**src/rtl/difftest_gfifo_ctrl.sv**
```systemverilog
// Emulation-side step FIFO: coalesces per-cycle difftest commit counts into a
// registered valid/ready queue toward the host and latches the host verdict.
module difftest_gfifo_ctrl #(
  parameter int STEP_WIDTH = 8,
  parameter int ACC_WIDTH  = 16,
  parameter int DEPTH      = 16
) (
  input  logic                    clock,
  input  logic                    reset,
  input  logic [STEP_WIDTH-1:0]   step,
  output logic                    host_valid,
  input  logic                    host_ready,
  output logic [ACC_WIDTH-1:0]    host_data,
  input  logic                    host_resp_valid,
  input  logic                    host_resp_fail,
  output logic                    simv_result,
  output logic                    overflow,
  output logic [$clog2(DEPTH):0]  pending
);

  localparam int PTR_W = $clog2(DEPTH);
  localparam int CNT_W = PTR_W + 1;
  localparam int OUT_W = PTR_W + 2;
  localparam logic [CNT_W-1:0] FULL_CNT = CNT_W'(DEPTH);
  localparam logic [CNT_W-1:0] CNT_ONE  = CNT_W'(1);
  localparam logic [PTR_W-1:0] PTR_ONE  = PTR_W'(1);
  localparam logic [OUT_W-1:0] OUT_ONE  = OUT_W'(1);

  function automatic logic [ACC_WIDTH-1:0] sat_acc(input logic [ACC_WIDTH:0] v);
    return v[ACC_WIDTH] ? {ACC_WIDTH{1'b1}} : v[ACC_WIDTH-1:0];
  endfunction

  logic [ACC_WIDTH-1:0] mem_q [DEPTH];
  logic [PTR_W-1:0]     wr_ptr_q, wr_ptr_d, rd_ptr_q, rd_ptr_d;
  logic [CNT_W-1:0]     count_q, count_d;
  logic [ACC_WIDTH-1:0] acc_q, acc_d;
  logic [OUT_W-1:0]     out_q, out_d;
  logic                 result_q, result_d;
  logic                 ovf_q, ovf_d;

  logic                 empty, full, pop, push, resp_err, resp_dec;
  logic [ACC_WIDTH:0]   sum;
  logic [ACC_WIDTH-1:0] push_data_d;

  always_comb begin
    empty       = (count_q == '0);
    full        = (count_q == FULL_CNT);
    // A latched failure freezes the queue: nothing is offered to or taken from the host.
    host_valid  = !empty && !result_q;
    pop         = host_valid && host_ready;
    sum         = {1'b0, acc_q} + {{(ACC_WIDTH + 1 - STEP_WIDTH){1'b0}}, step};
    push_data_d = sat_acc(sum);
    push        = 1'b0;
    acc_d       = acc_q;
    ovf_d       = ovf_q;
    if (!result_q && (sum != '0)) begin
      if (sum[ACC_WIDTH]) ovf_d = 1'b1;
      if (!full || pop) begin
        push  = 1'b1;
        acc_d = '0;
      end else begin
        acc_d = push_data_d;
      end
    end

    count_d = count_q;
    if (push && !pop)      count_d = count_q + CNT_ONE;
    else if (pop && !push) count_d = count_q - CNT_ONE;
    wr_ptr_d = push ? wr_ptr_q + PTR_ONE : wr_ptr_q;
    rd_ptr_d = pop  ? rd_ptr_q + PTR_ONE : rd_ptr_q;

    // A verdict with nothing outstanding (and no pop covering it) is a protocol error.
    resp_err = host_resp_valid && (out_q == '0) && !pop;
    resp_dec = host_resp_valid && !resp_err;
    out_d    = out_q;
    if (pop && !resp_dec)      out_d = out_q + OUT_ONE;
    else if (!pop && resp_dec) out_d = out_q - OUT_ONE;
    result_d = result_q || resp_err || (host_resp_valid && host_resp_fail);
  end

  always_ff @(posedge clock or negedge reset) begin
    if (!reset) begin
      wr_ptr_q <= '0;
      rd_ptr_q <= '0;
      count_q  <= '0;
      acc_q    <= '0;
      out_q    <= '0;
      result_q <= 1'b0;
      ovf_q    <= 1'b0;
    end else begin
      wr_ptr_q <= wr_ptr_d;
      rd_ptr_q <= rd_ptr_d;
      count_q  <= count_d;
      acc_q    <= acc_d;
      out_q    <= out_d;
      result_q <= result_d;
      ovf_q    <= ovf_d;
    end
  end

  always_ff @(posedge clock) begin
    if (push) mem_q[wr_ptr_q] <= push_data_d;
  end

  assign host_data   = empty ? '0 : mem_q[rd_ptr_q];
  assign simv_result = result_q;
  assign overflow    = ovf_q;
  assign pending     = count_q;

endmodule

```
**config.mk**
```make
export PLATFORM = asap7
export DESIGN_NAME = difftest_gfifo_ctrl
export DESIGN_NICKNAME = d
export VERILOG_FILES = /design/src/rtl/difftest_gfifo_ctrl.sv
export SDC_FILE = /design/constraint.sdc
export NUM_CORES = 1
export LEC_CHECK = 0
export BUFFER_PORTS_ARGS = -buffer_cell BUFx2_ASAP7_75t_R
export CORE_MARGIN = 2.5
export CORE_UTILIZATION = 35
export CORNER = TC
export DETAILED_ROUTE_END_ITERATION = 10
export SYNTH_ARGS = -nofsm -noshare
export SYNTH_HDL_FRONTEND = slang
export SYNTH_SLANG_ARGS = --single-unit
```
**constraint.sdc**
```tcl
# times in ps, capacitances in fF
create_clock -name clock -period 715 [get_ports clock]
set_clock_uncertainty 10 [all_clocks]
set_input_delay 143 -clock clock [delete_from_list [all_inputs] [get_ports clock]]
set_output_delay 143 -clock clock [all_outputs]
set_load 0.5 [all_outputs]
```
==> flow_metrics.env, run 1 <==
export IMPL_place_gp_congestion=0.5433
export IMPL_synth_top_cell_area_share=0.3377
export IMPL_postCtsSetupBuffers=0
export IMPL_viasPerCell=8.029
export IMPL_ys_seq_elements=293
export IMPL_post_route_drc_count=0
export IMPL_cts_repair_resized=0
export IMPL_initial_utilization=0.3552
export IMPL_insertion_delay_ps=88
export IMPL_synth_cell_type_count=39
export IMPL_hp_class="reg2reg"
export IMPL_ctsLongestPathBuffers=3
export IMPL_ctsHtreeMaxLevel=1
export IMPL_synthSimpleGateAreaFrac=0.2286
export IMPL_slowest_stage="DFFASRHQNx1_ASAP7_75t_R"
export IMPL_wl_m3_mm=2.259
export IMPL_grt_start_max_net_pins=170
export IMPL_final_net_count=1679
export IMPL_number_of_rows_in_the_core_area=92
export IMPL_slew_viols_final=0
export IMPL_worstSetupPathType="reg2out"
export IMPL_synth_fa_ha_area_frac=0.009101
export IMPL_reg2reg_slack_ps=103
export IMPL_finish_instance_area_sq_um=229.6
export IMPL_synthesis_area_per_instance_sq_um=0.1322
export IMPL_worstPathCellList="BUFx10 > AND2x2 > AO21x1 > OR2x2 > OA211x2 > OR3x1 > INVx1 > OA21x2 > BUFx2"
export IMPL_route_final_wire_length_mm=4.840
export IMPL_fin_crit_share=0.8841
export IMPL_slowest_delay_ps=72
export IMPL_powerDensity_nw_per_um2=7535
export IMPL_routedLengthm2_mm=2.101
export IMPL_run_status="completed"
export IMPL_synthMostInstantiatedCell="AND3x1_ASAP7_75t_R"
export IMPL_post_dp_hpwl_mm=3.199
export IMPL_area_growth_synth_to_finish_pct=3.864
export IMPL_hold_slack_ps=41.25
export IMPL_wl_per_cell_um=2.609
export IMPL_yosys_warnings=1
export IMPL_first_pass_iters=4
export IMPL_synth_ff_type="DFFHQNx1_ASAP7_75t_R"
export IMPL_worstSetupStartpointType="flop"
export IMPL_die_width_um=30.13
export IMPL_clock_sink_count=293
export IMPL_design_die_area_sq_um=907.9
export IMPL_core_area_sq_um=622.4
export IMPL_synth_compound_area_share=0.2676
export IMPL_grt_total_usage=0.06283
export IMPL_yosysSeqAreaShare=0.4011
export IMPL_num_vias=14893
export IMPL_grt_pass1_vias=13335
export IMPL_ys_top_cells_by_area="DFFHQNx1_ASAP7_75t_R 34%, AOI21x1_ASAP7_75t_R 14%, AND3x1_ASAP7_75t_R 11%"
export IMPL_floorplan_die_height_um=30.13
export IMPL_detail_route_iter0_violations=443
export IMPL_port_buffers=36
export IMPL_top_level_ports=37
export IMPL_final_core_utilization=0.3689
export IMPL_tmin_final_ps=632.1
export IMPL_syn_area_sq_um=221.1
export IMPL_clkSlewWorstSetupHoldPaths_ps=18
export IMPL_synth_area_leader_cell="DFFHQNx1_ASAP7_75t_R"
export IMPL_grt_overflow_total=0
export IMPL_synth_async_sr_flop_share=0.1263
export IMPL_cts_root_buffer_cell="BUFx8_ASAP7_75t_R"
export IMPL_num_antenna_cells=0
export IMPL_wire_length_of_the_first_global_routing_pass_mm=7.486
export IMPL_antenna_violating_nets_post_route=0
export IMPL_critical_path_n_buffers_inverters=3
export IMPL_worst_ep_arrival_time_ps=479
export IMPL_endpoint_kind="output pin"
export IMPL_peakVddDrop_mv=4.109
export IMPL_hold_vio_cnt_final=0
export IMPL_tritoncts="done"
export IMPL_critPathTopFamily="simple AND/OR/NAND/NOR gates"
export IMPL_routed_wl_m4_um=426
export IMPL_synth_comb_area_leader="compound AO/OA/AOI/OAI gates"
export IMPL_crit_path_max_fanout=169
export IMPL_cellLeakagePower_nw=216.6
export IMPL_rsz0062_at_grt="false"
export IMPL_setup_viol_count_final=0
export IMPL_worst_slew_pin_transition_ps=263.7
export IMPL_syn_instance_count=1672
export IMPL_post_route_cells_drive_above_1_share=0.2561
export IMPL_cts_hold_buf=0
export IMPL_placement_cell_area_sq_um=223.2
export IMPL_numCtsBuffers=17
export IMPL_max_freq_mhz=1582
export IMPL_post_synth_most_frequent_cells="274 x AND3x1_ASAP7_75t_R, 261 x AOI21x1_ASAP7_75t_R, 256 x DFFHQNx1_ASAP7_75t_R, 111 x AND2x2_ASAP7_75t_R, 110 x BUFx2_ASAP7_75t_R"
export IMPL_drv_cap=0
export IMPL_critical_path_required_ps=562
export IMPL_synth_xor_area_share=0.01972
export IMPL_fin_tns_setup_ps=0
export IMPL_max_slew_margin_rel=0.1760
-- sequential cells by signal, indices dropped and copies added (netlist names) --
signal / count
simv_result: 1
acc_q: 16
out_q: 6
rd_ptr_q: 4
wr_ptr_q: 4
overflow: 1
mem_q: 256
pending: 5
-- cell families (layout without fill, tap and decap cells) --
family | Yosys count | in the layout
buffers and inverters | 244 | 207
DFF | 293 | 293
xor gates and xnor gates | 27 | 27
and+or+nand+nor | 558 | 558
adders and majority gates | 12 | 12
AOI/OAI and AO/OA | 537 | 537
other | 1 | 37
-- per-stage QoR --
step	power, W	cells	setup WS, ps
floorplan	0.001308	1708	32.18
global placement	0.001395	1825	27.78
detailed placement	0.001400	1825	23.80
CTS	0.001739	1855	93.15
global route	0.001790	1855	72.42
finish	0.001730	1855	82.90
-- where the power goes --
group	internal, W	total (W)	switching, W
Sequential	0.000661	0.000747	0.0000857
Clock	0.000174	0.000351	0.000177
Combinational	0.000287	0.000632	0.000345
-- final timing paths --
path	from	end	cells past startpoint
max in group asynchronous	reset	rd_ptr_q[1]	1
worst min-delay path	mem_q[14][4]	mem_q[14][4]	1
min in group asynchronous	reset	acc_q[2]	1
worst max-delay path	rd_ptr_q[0]	host_data[15]	9
worst min register to register	mem_q[14][4]	mem_q[14][4]	1
worst max register to register	acc_q[0]	mem_q[0][4]	13
-- final cells by class --
cell class / count / area [sq um]
Clock buffer: 23 / 5.847
Clock inverter: 7 / 0.6124
Fill cell: 2816 / 392.8
Inverter: 96 / 4.243
Multi-Input combinational cell: 1134 / 116.1
Sequential cell: 293 / 88.68
Tap cell: 184 / 5.365
Tie cell: 37 / 1.618
Timing Repair Buffer: 81 / 7.203
-- metal layers --
metal	GRT usage	share of wire	up-vias
M2	0.1618	0.43	8462
M1	-	-	5693
M7	0	0	-
M5	0.006049	0.011	0
M3	0.1215	0.47	699
M6	0	0	0
M4	0.01542	0.088	39
-- layout by cell type (no fill, tap or decap), types with 4 or more instances in the layout --
cell,Yosys,layout
AND3x1_ASAP7_75t_R,274,274
AOI21x1_ASAP7_75t_R,261,261
DFFHQNx1_ASAP7_75t_R,256,256
AND2x2_ASAP7_75t_R,111,111
AO21x1_ASAP7_75t_R,103,103
INVx1_ASAP7_75t_R,96,94
OA211x2_ASAP7_75t_R,65,65
OA21x2_ASAP7_75t_R,64,64
OR3x1_ASAP7_75t_R,56,56
NAND2x1_ASAP7_75t_R,52,52
DFFASRHQNx1_ASAP7_75t_R,37,37
TIEHIx1_ASAP7_75t_R,1,37
BUFx2_ASAP7_75t_R,110,37
BUFx3_ASAP7_75t_R,16,35
OAI21x1_ASAP7_75t_R,34,34
OR2x2_ASAP7_75t_R,25,25
XNOR2x2_ASAP7_75t_R,19,19
BUFx16f_ASAP7_75t_R,0,14
NOR2x1_ASAP7_75t_R,12,12
NAND2x2_ASAP7_75t_R,12,12
BUFx6f_ASAP7_75t_R,4,9
MAJx2_ASAP7_75t_R,6,6
XOR2x2_ASAP7_75t_R,6,6
FAx1_ASAP7_75t_R,6,6
INVx3_ASAP7_75t_R,0,5
AND4x1_ASAP7_75t_R,4,4
Note: power is estimated with default switching activity, not from simulation.
==> run 2: changes to the inputs <==
Settings changed: ABC_AREA set to 1, BUFFER_PORTS_ARGS -buffer_cell BUFx2_ASAP7_75t_R to -buffer_cell BUFx3_ASAP7_75t_R, CORE_UTILIZATION 35 to 40.
==> flow_metrics.env, run 2 <==
export IMPL_cellLeakagePower_nw=189.5
export IMPL_clock_power_share=0.219
export IMPL_worstSetupPathType="reg2out"
export IMPL_worstSetupStartpointType="flop"
export IMPL_numCtsBuffers=18
export IMPL_wire_length_of_the_first_global_routing_pass_mm=6.755
export IMPL_post_route_drc_count=0
export IMPL_powerDensity_nw_per_um2=8111
export IMPL_cts_hold_buf=0
export IMPL_fin_tns_setup_ps=0
export IMPL_ys_top_cells_by_area="DFFHQNx1_ASAP7_75t_R 35%, AO21x1_ASAP7_75t_R 14%, NOR2x1_ASAP7_75t_R 9.7%"
export IMPL_area_growth_synth_to_finish_pct=4.240
export IMPL_mostFrequentLayoutCell="AO21x1_ASAP7_75t_R"
export IMPL_route_final_wire_length_mm=4.521
export IMPL_worst_ep_arrival_time_ps=492
export IMPL_insertion_delay_ps=90
export IMPL_power_switching_fraction=0.3231
export IMPL_ctsLongestPathBuffers=3
export IMPL_yosysSeqAreaShare=0.4200
export IMPL_synthesis_area_per_instance_sq_um=0.1335
export IMPL_number_of_rows_in_the_core_area=84
export IMPL_hold_vio_cnt_final=0
export IMPL_detail_route_iter0_violations=301
export IMPL_first_pass_iters=4
export IMPL_initial_utilization=0.4066
export IMPL_core_area_sq_um=519.3
export IMPL_setup_viol_count_final=0
export IMPL_clkSlewWorstSetupHoldPaths_ps=20
export IMPL_syn_area_sq_um=211.1
export IMPL_place_gp_congestion=0.5369
export IMPL_syn_instance_count=1581
export IMPL_post_synth_most_frequent_cells="343 x AO21x1_ASAP7_75t_R, 256 x DFFHQNx1_ASAP7_75t_R, 233 x NOR2x1_ASAP7_75t_R, 101 x NAND2x1_ASAP7_75t_R, 90 x INVx1_ASAP7_75t_R"
export IMPL_clock_sink_count=293
export IMPL_design_die_area_sq_um=782.5
export IMPL_ctsHtreeMaxLevel=1
export IMPL_hp_class="reg2reg"
export IMPL_top_level_ports=37
export IMPL_synthMostInstantiatedCell="AO21x1_ASAP7_75t_R"
export IMPL_grt_total_usage=0.06650
export IMPL_synth_cell_type_count=38
export IMPL_tmin_final_ps=645.4
export IMPL_p_switching_w=0.0005768
export IMPL_postCtsSetupBuffers=0
export IMPL_seq_power_share=0.405
export IMPL_critPathTopFamily="buffers and inverters"
export IMPL_mostFrequentLayoutCells="343 x AO21x1_ASAP7_75t_R, 256 x DFFHQNx1_ASAP7_75t_R, 233 x NOR2x1_ASAP7_75t_R"
export IMPL_fillerInstances=2509
export IMPL_synth_ff_type="DFFHQNx1_ASAP7_75t_R"
export IMPL_slew_viols_final=0
export IMPL_port_buffers=36
export IMPL_cts_root_buffer_cell="BUFx8_ASAP7_75t_R"
export IMPL_yosys_warnings=1
export IMPL_drv_cap=0
export IMPL_rsz0062_at_grt="false"
export IMPL_run_status="completed"
export IMPL_crit_path_max_fanout=82
export IMPL_fin_crit_share=0.9026
export IMPL_final_net_count=1596
export IMPL_internal_power_w=0.001208
export IMPL_num_antenna_cells=0
export IMPL_slowest_stage="NOR2x1_ASAP7_75t_R"
export IMPL_max_flop_register="mem_q"
export IMPL_ys_seq_elements=293
export IMPL_worst_slew_pin_transition_ps=205.1
export IMPL_peakVddDrop_mv=2.936
export IMPL_tritoncts="done"
export IMPL_viasPerCell=7.760
export IMPL_critical_path_n_buffers_inverters=3
export IMPL_critical_path_required_ps=562
export IMPL_antenna_violating_nets_post_route=0
export IMPL_grt_overflow_total=0
export IMPL_synth_async_sr_flop_share=0.1263
export IMPL_p_comb_frac=0.377
export IMPL_die_width_um=27.97
export IMPL_grt_start_max_net_pins=118
export IMPL_worstPathCellList="BUFx6f > BUFx24 > NOR2x1 > AOI221x1 > AO221x1 > AOI21x1 > BUFx3"
export IMPL_num_vias=13627
export IMPL_slowest_delay_ps=82
export IMPL_top_regs="mem_q x256, acc_q x16, out_q x6"
export IMPL_synth_area_leader_cell="DFFHQNx1_ASAP7_75t_R"
export IMPL_post_dp_hpwl_mm=2.753
export IMPL_wl_per_cell_um=2.575
export IMPL_max_freq_mhz=1550
export IMPL_cts_repair_resized=0
export IMPL_final_core_utilization=0.4238
export IMPL_max_slew_margin_rel=0.3592
export IMPL_post_route_cells_drive_above_1_share=0.1467
export IMPL_largest_register_ff_count=256
export IMPL_synth_top_cell_area_share=0.3536
export IMPL_endpoint_kind="output pin"
export IMPL_grt_pass1_vias=11885
export IMPL_floorplan_die_height_um=27.97
[run 2: cell count changes after synthesis, moves of 43 or more]
cell                 change
AND3x1_ASAP7_75t_R     -244
AO21x1_ASAP7_75t_R     +240
AOI21x1_ASAP7_75t_R    -231
NOR2x1_ASAP7_75t_R     +221
AND2x2_ASAP7_75t_R      -94
OA21x2_ASAP7_75t_R      -52
NAND2x1_ASAP7_75t_R     +49
OAI21x1_ASAP7_75t_R     +43
[run 2: routing by layer]
layer,track usage,wire (um),vias up,share of wire
M1,-,-,5289,-
M2,0.1635,1979,7781,0.44
M3,0.1353,2187,506,0.48
M4,0.01407,293,51,0.065
M5,0.006998,60,0,0.013
M6,0,0,0,0
M7,0,0,-,0
[run 2: cell type report]
cell class | instances | area (sq um) | area share
multi-input combinational | 1065 | 106.2 | 0.4827
timing repair buffer | 64 | 6.299 | 0.02862
clock inverter | 4 | 0.8894 | 0.004041
tie | 37 | 1.618 | 0.007353
inverter | 98 | 4.447 | 0.02021
sequential | 293 | 88.68 | 0.4029
clock buffer | 27 | 7.028 | 0.03193
tap | 168 | 4.899 | 0.02226
[run 2: worst paths after layout]
| kind | cells after the start | start | to | slack, ps |
|---|---|---|---|---|
| max | 7 | rd_ptr_q[0] | host_data[4] | 70 |
| min | 1 | mem_q[9][0] | mem_q[9][0] | 41 |
| max reg2reg | 18 | acc_q[0] | pending[3] | 97 |
| min reg2reg | 1 | mem_q[9][0] | mem_q[9][0] | 41 |
| max in group asynchronous | 1 | reset | acc_q[9] | 601 |
| min in group asynchronous | 1 | reset | out_q[3] | 57 |
[run 2: power by group through the flow]
stage	registers, W	logic, W	clock network, W
after detailed placement	0.000739	0.000671	0
after CTS	0.000724	0.000672	0.000395
after global placement	0.000738	0.000670	0
after floorplan	0.000730	0.000559	0
after global routing	0.000728	0.000709	0.000408
final	0.000722	0.000672	0.000391
[run 2: kinds of logic (layout without fill, tap and decap cells)]
group / after synthesis / count (layout) / share of synthesized area
AO/OA/AOI/OAI: 563 / 563 / 0.2729
flip-flops: 293 / 293 / 0.4200
buffers and inverters: 222 / 193 / 0.07665
adder cells (fa/ha/maj): 8 / 8 / 0.007044
other: 1 / 37 / 0.0002072
XOR/XNOR: 29 / 29 / 0.02203
AND/OR/NAND/NOR: 465 / 465 / 0.2012
[run 2: metrics by stage]
step / hold WS, ps / setup slack [ps] / total power [W] / area, sq um / std cells
after detailed placement: 41.06 / 30.02 / 0.001410 / 211.7 / 1724
after global placement: 40.60 / 33.38 / 0.001408 / 211.7 / 1724
final: 40.88 / 69.65 / 0.001785 / 220.1 / 1756
after global routing: 41.84 / 51.08 / 0.001845 / 220.1 / 1756
after CTS: 41.04 / 70.11 / 0.001792 / 219.6 / 1755
after floorplan: 39.33 / 105.6 / 0.001289 / 212.7 / 1617
==> run 3: changes to the inputs <==
Settings changed: ABC_AREA 1 to not set.
==> flow_metrics.env, run 3 (synthesis gave the netlist of run 1 again) <==
export IMPL_run_status="completed"
export IMPL_fin_tns_setup_ps=0
export IMPL_hold_vio_cnt_final=0
export IMPL_viasPerCell=8.026
export IMPL_design_die_area_sq_um=812.8
export IMPL_core_area_sq_um=544.2
export IMPL_top_level_ports=37
export IMPL_post_route_cells_drive_above_1_share=0.2570
export IMPL_max_flop_register="mem_q"
export IMPL_hold_slack_ps=41.17
export IMPL_initial_utilization=0.4063
export IMPL_cellLeakagePower_nw=219.5
export IMPL_postCtsSetupBuffers=0
export IMPL_detail_route_iter0_violations=287
export IMPL_slowest_delay_ps=72
export IMPL_grt_total_usage=0.06817
export IMPL_finalPower_w=0.001766
export IMPL_numCtsBuffers=18
export IMPL_slew_viols_final=0
export IMPL_wire_length_of_the_first_global_routing_pass_mm=7.392
export IMPL_power_switching_fraction=0.3423
export IMPL_crit_path_max_fanout=169
export IMPL_die_width_um=28.51
export IMPL_setup_viol_count_final=0
export IMPL_clock_sink_count=293
export IMPL_place_gp_congestion=0.5357
export IMPL_antenna_violating_nets_post_route=0
export IMPL_grt_overflow_total=0
export IMPL_internal_power_w=0.001161
export IMPL_first_pass_iters=4
export IMPL_powerDensity_nw_per_um2=7649
export IMPL_mostFrequentLayoutCell="AND3x1_ASAP7_75t_R"
export IMPL_drv_cap=0
export IMPL_number_of_rows_in_the_core_area=86
export IMPL_tmin_final_ps=678.8
export IMPL_worst_slew_pin_transition_ps=313.3
export IMPL_tritoncts="done"
export IMPL_clkSlewWorstSetupHoldPaths_ps=18
export IMPL_worst_ep_arrival_time_ps=526
export IMPL_area_growth_synth_to_finish_pct=4.431
export IMPL_worstPathCellList="BUFx10 > AND2x2 > AO21x1 > OR2x2 > OA211x2 > OR3x1 > INVx1 > OA21x2 > BUFx3"
export IMPL_top_regs="mem_q x256, acc_q x16, out_q x6"
export IMPL_mostFrequentLayoutCells="274 x AND3x1_ASAP7_75t_R, 261 x AOI21x1_ASAP7_75t_R, 256 x DFFHQNx1_ASAP7_75t_R"
export IMPL_clock_power_share=0.217
export IMPL_post_dp_hpwl_mm=3.082
export IMPL_post_route_drc_count=0
export IMPL_cts_root_buffer_cell="BUFx8_ASAP7_75t_R"
export IMPL_max_slew_margin_rel=0.02097
export IMPL_p_switching_w=0.0006044
export IMPL_fin_crit_share=0.9494
export IMPL_fillerInstances=2617
export IMPL_port_buffers=36
export IMPL_endpoint_kind="output pin"
export IMPL_critical_path_required_ps=562
export IMPL_num_antenna_cells=0
export IMPL_final_core_utilization=0.4243
export IMPL_seq_power_share=0.424
export IMPL_route_final_wire_length_mm=4.758
export IMPL_hp_class="reg2reg"
export IMPL_p_comb_frac=0.360
export IMPL_largest_register_ff_count=256
export IMPL_num_vias=14808
export IMPL_max_freq_mhz=1473
export IMPL_floorplan_die_height_um=28.51
export IMPL_grt_start_max_net_pins=170
export IMPL_ctsHtreeMaxLevel=1
export IMPL_final_net_count=1681
export IMPL_ctsLongestPathBuffers=3
export IMPL_peakVddDrop_mv=5.577
export IMPL_cts_repair_resized=0
export IMPL_insertion_delay_ps=89
export IMPL_grt_pass1_vias=13190
export IMPL_wl_per_cell_um=2.579
export IMPL_cts_hold_buf=0
export IMPL_rsz0062_at_grt="false"
export IMPL_slowest_stage="DFFASRHQNx1_ASAP7_75t_R"
export IMPL_worstSetupPathType="reg2out"
export IMPL_worstSetupStartpointType="flop"
[run 3: cell count changes in the layout (fill, tap and decap cells not counted), moves of 52 or more]
| cell | before | now |
|---|---|---|
| NOR2x1_ASAP7_75t_R | 233 | 12 |
| AO21x1_ASAP7_75t_R | 343 | 103 |
| AND3x1_ASAP7_75t_R | 30 | 274 |
| OA21x2_ASAP7_75t_R | 12 | 64 |
| AND2x2_ASAP7_75t_R | 17 | 111 |
| AOI21x1_ASAP7_75t_R | 30 | 261 |
[run 3: power groups by stage]
stage	combinational, W	sequential [W]	clock (W)
4_1_cts	0.000640	0.000750	0.000386
2_1_floorplan	0.000554	0.000754	0
3_5_place_dp	0.000639	0.000765	0
5_1_grt	0.000671	0.000754	0.000401
6_report	0.000635	0.000748	0.000383
3_3_place_gp	0.000635	0.000764	0
[run 3: worst max-delay path: cells and delay by family (launching register included)]
kind / cells / cell delay, ps
and+or+nand+nor: 3 / 121
buffers and inverters: 3 / 79
DFF: 1 / 72
AOI/OAI and AO/OA: 3 / 85
[run 3: cell type report]
cell class / instances / area [sq um] / area share
clock buffer: 27 / 6.882 / 0.02981
clock inverter: 4 / 0.6853 / 0.002968
tie: 37 / 1.618 / 0.007010
sequential: 293 / 88.68 / 0.3841
tap: 172 / 5.016 / 0.02172
inverter: 96 / 4.243 / 0.01838
multi-input combinational: 1134 / 116.1 / 0.5027
timing repair buffer: 82 / 7.698 / 0.03334
[run 3: final timing paths]
check,start,to,slack [ps],cells after the start
max in group asynchronous,reset,out_q[0],595,1
worst max register to register,acc_q[0],mem_q[1][10],83,14
worst min-delay path,mem_q[12][9],mem_q[12][9],41,1
worst max-delay path,rd_ptr_q[0],host_data[5],36,9
worst min register to register,mem_q[12][9],mem_q[12][9],41,1
min in group asynchronous,reset,acc_q[2],47,1
[run 3: metrics by stage]
step / cell area (sq um) / worst slack, ps / cells
after global routing: 230.9 / 31.89 / 1845
final: 230.9 / 36.15 / 1845
after floorplan: 222.7 / 32.18 / 1708
after detailed placement: 223.3 / 16.93 / 1814
after global placement: 223.3 / 22.70 / 1814
after CTS: 230.9 / 96.20 / 1845
[run 3: routing by layer]
metal,vias up,GRT usage,wire [um]
M7,-,0,0
M6,0,0,0
M5,0,0.006128,53
M4,44,0.01411,344
M3,612,0.1318,2235
M2,8457,0.1777,2123
M1,5695,-,-
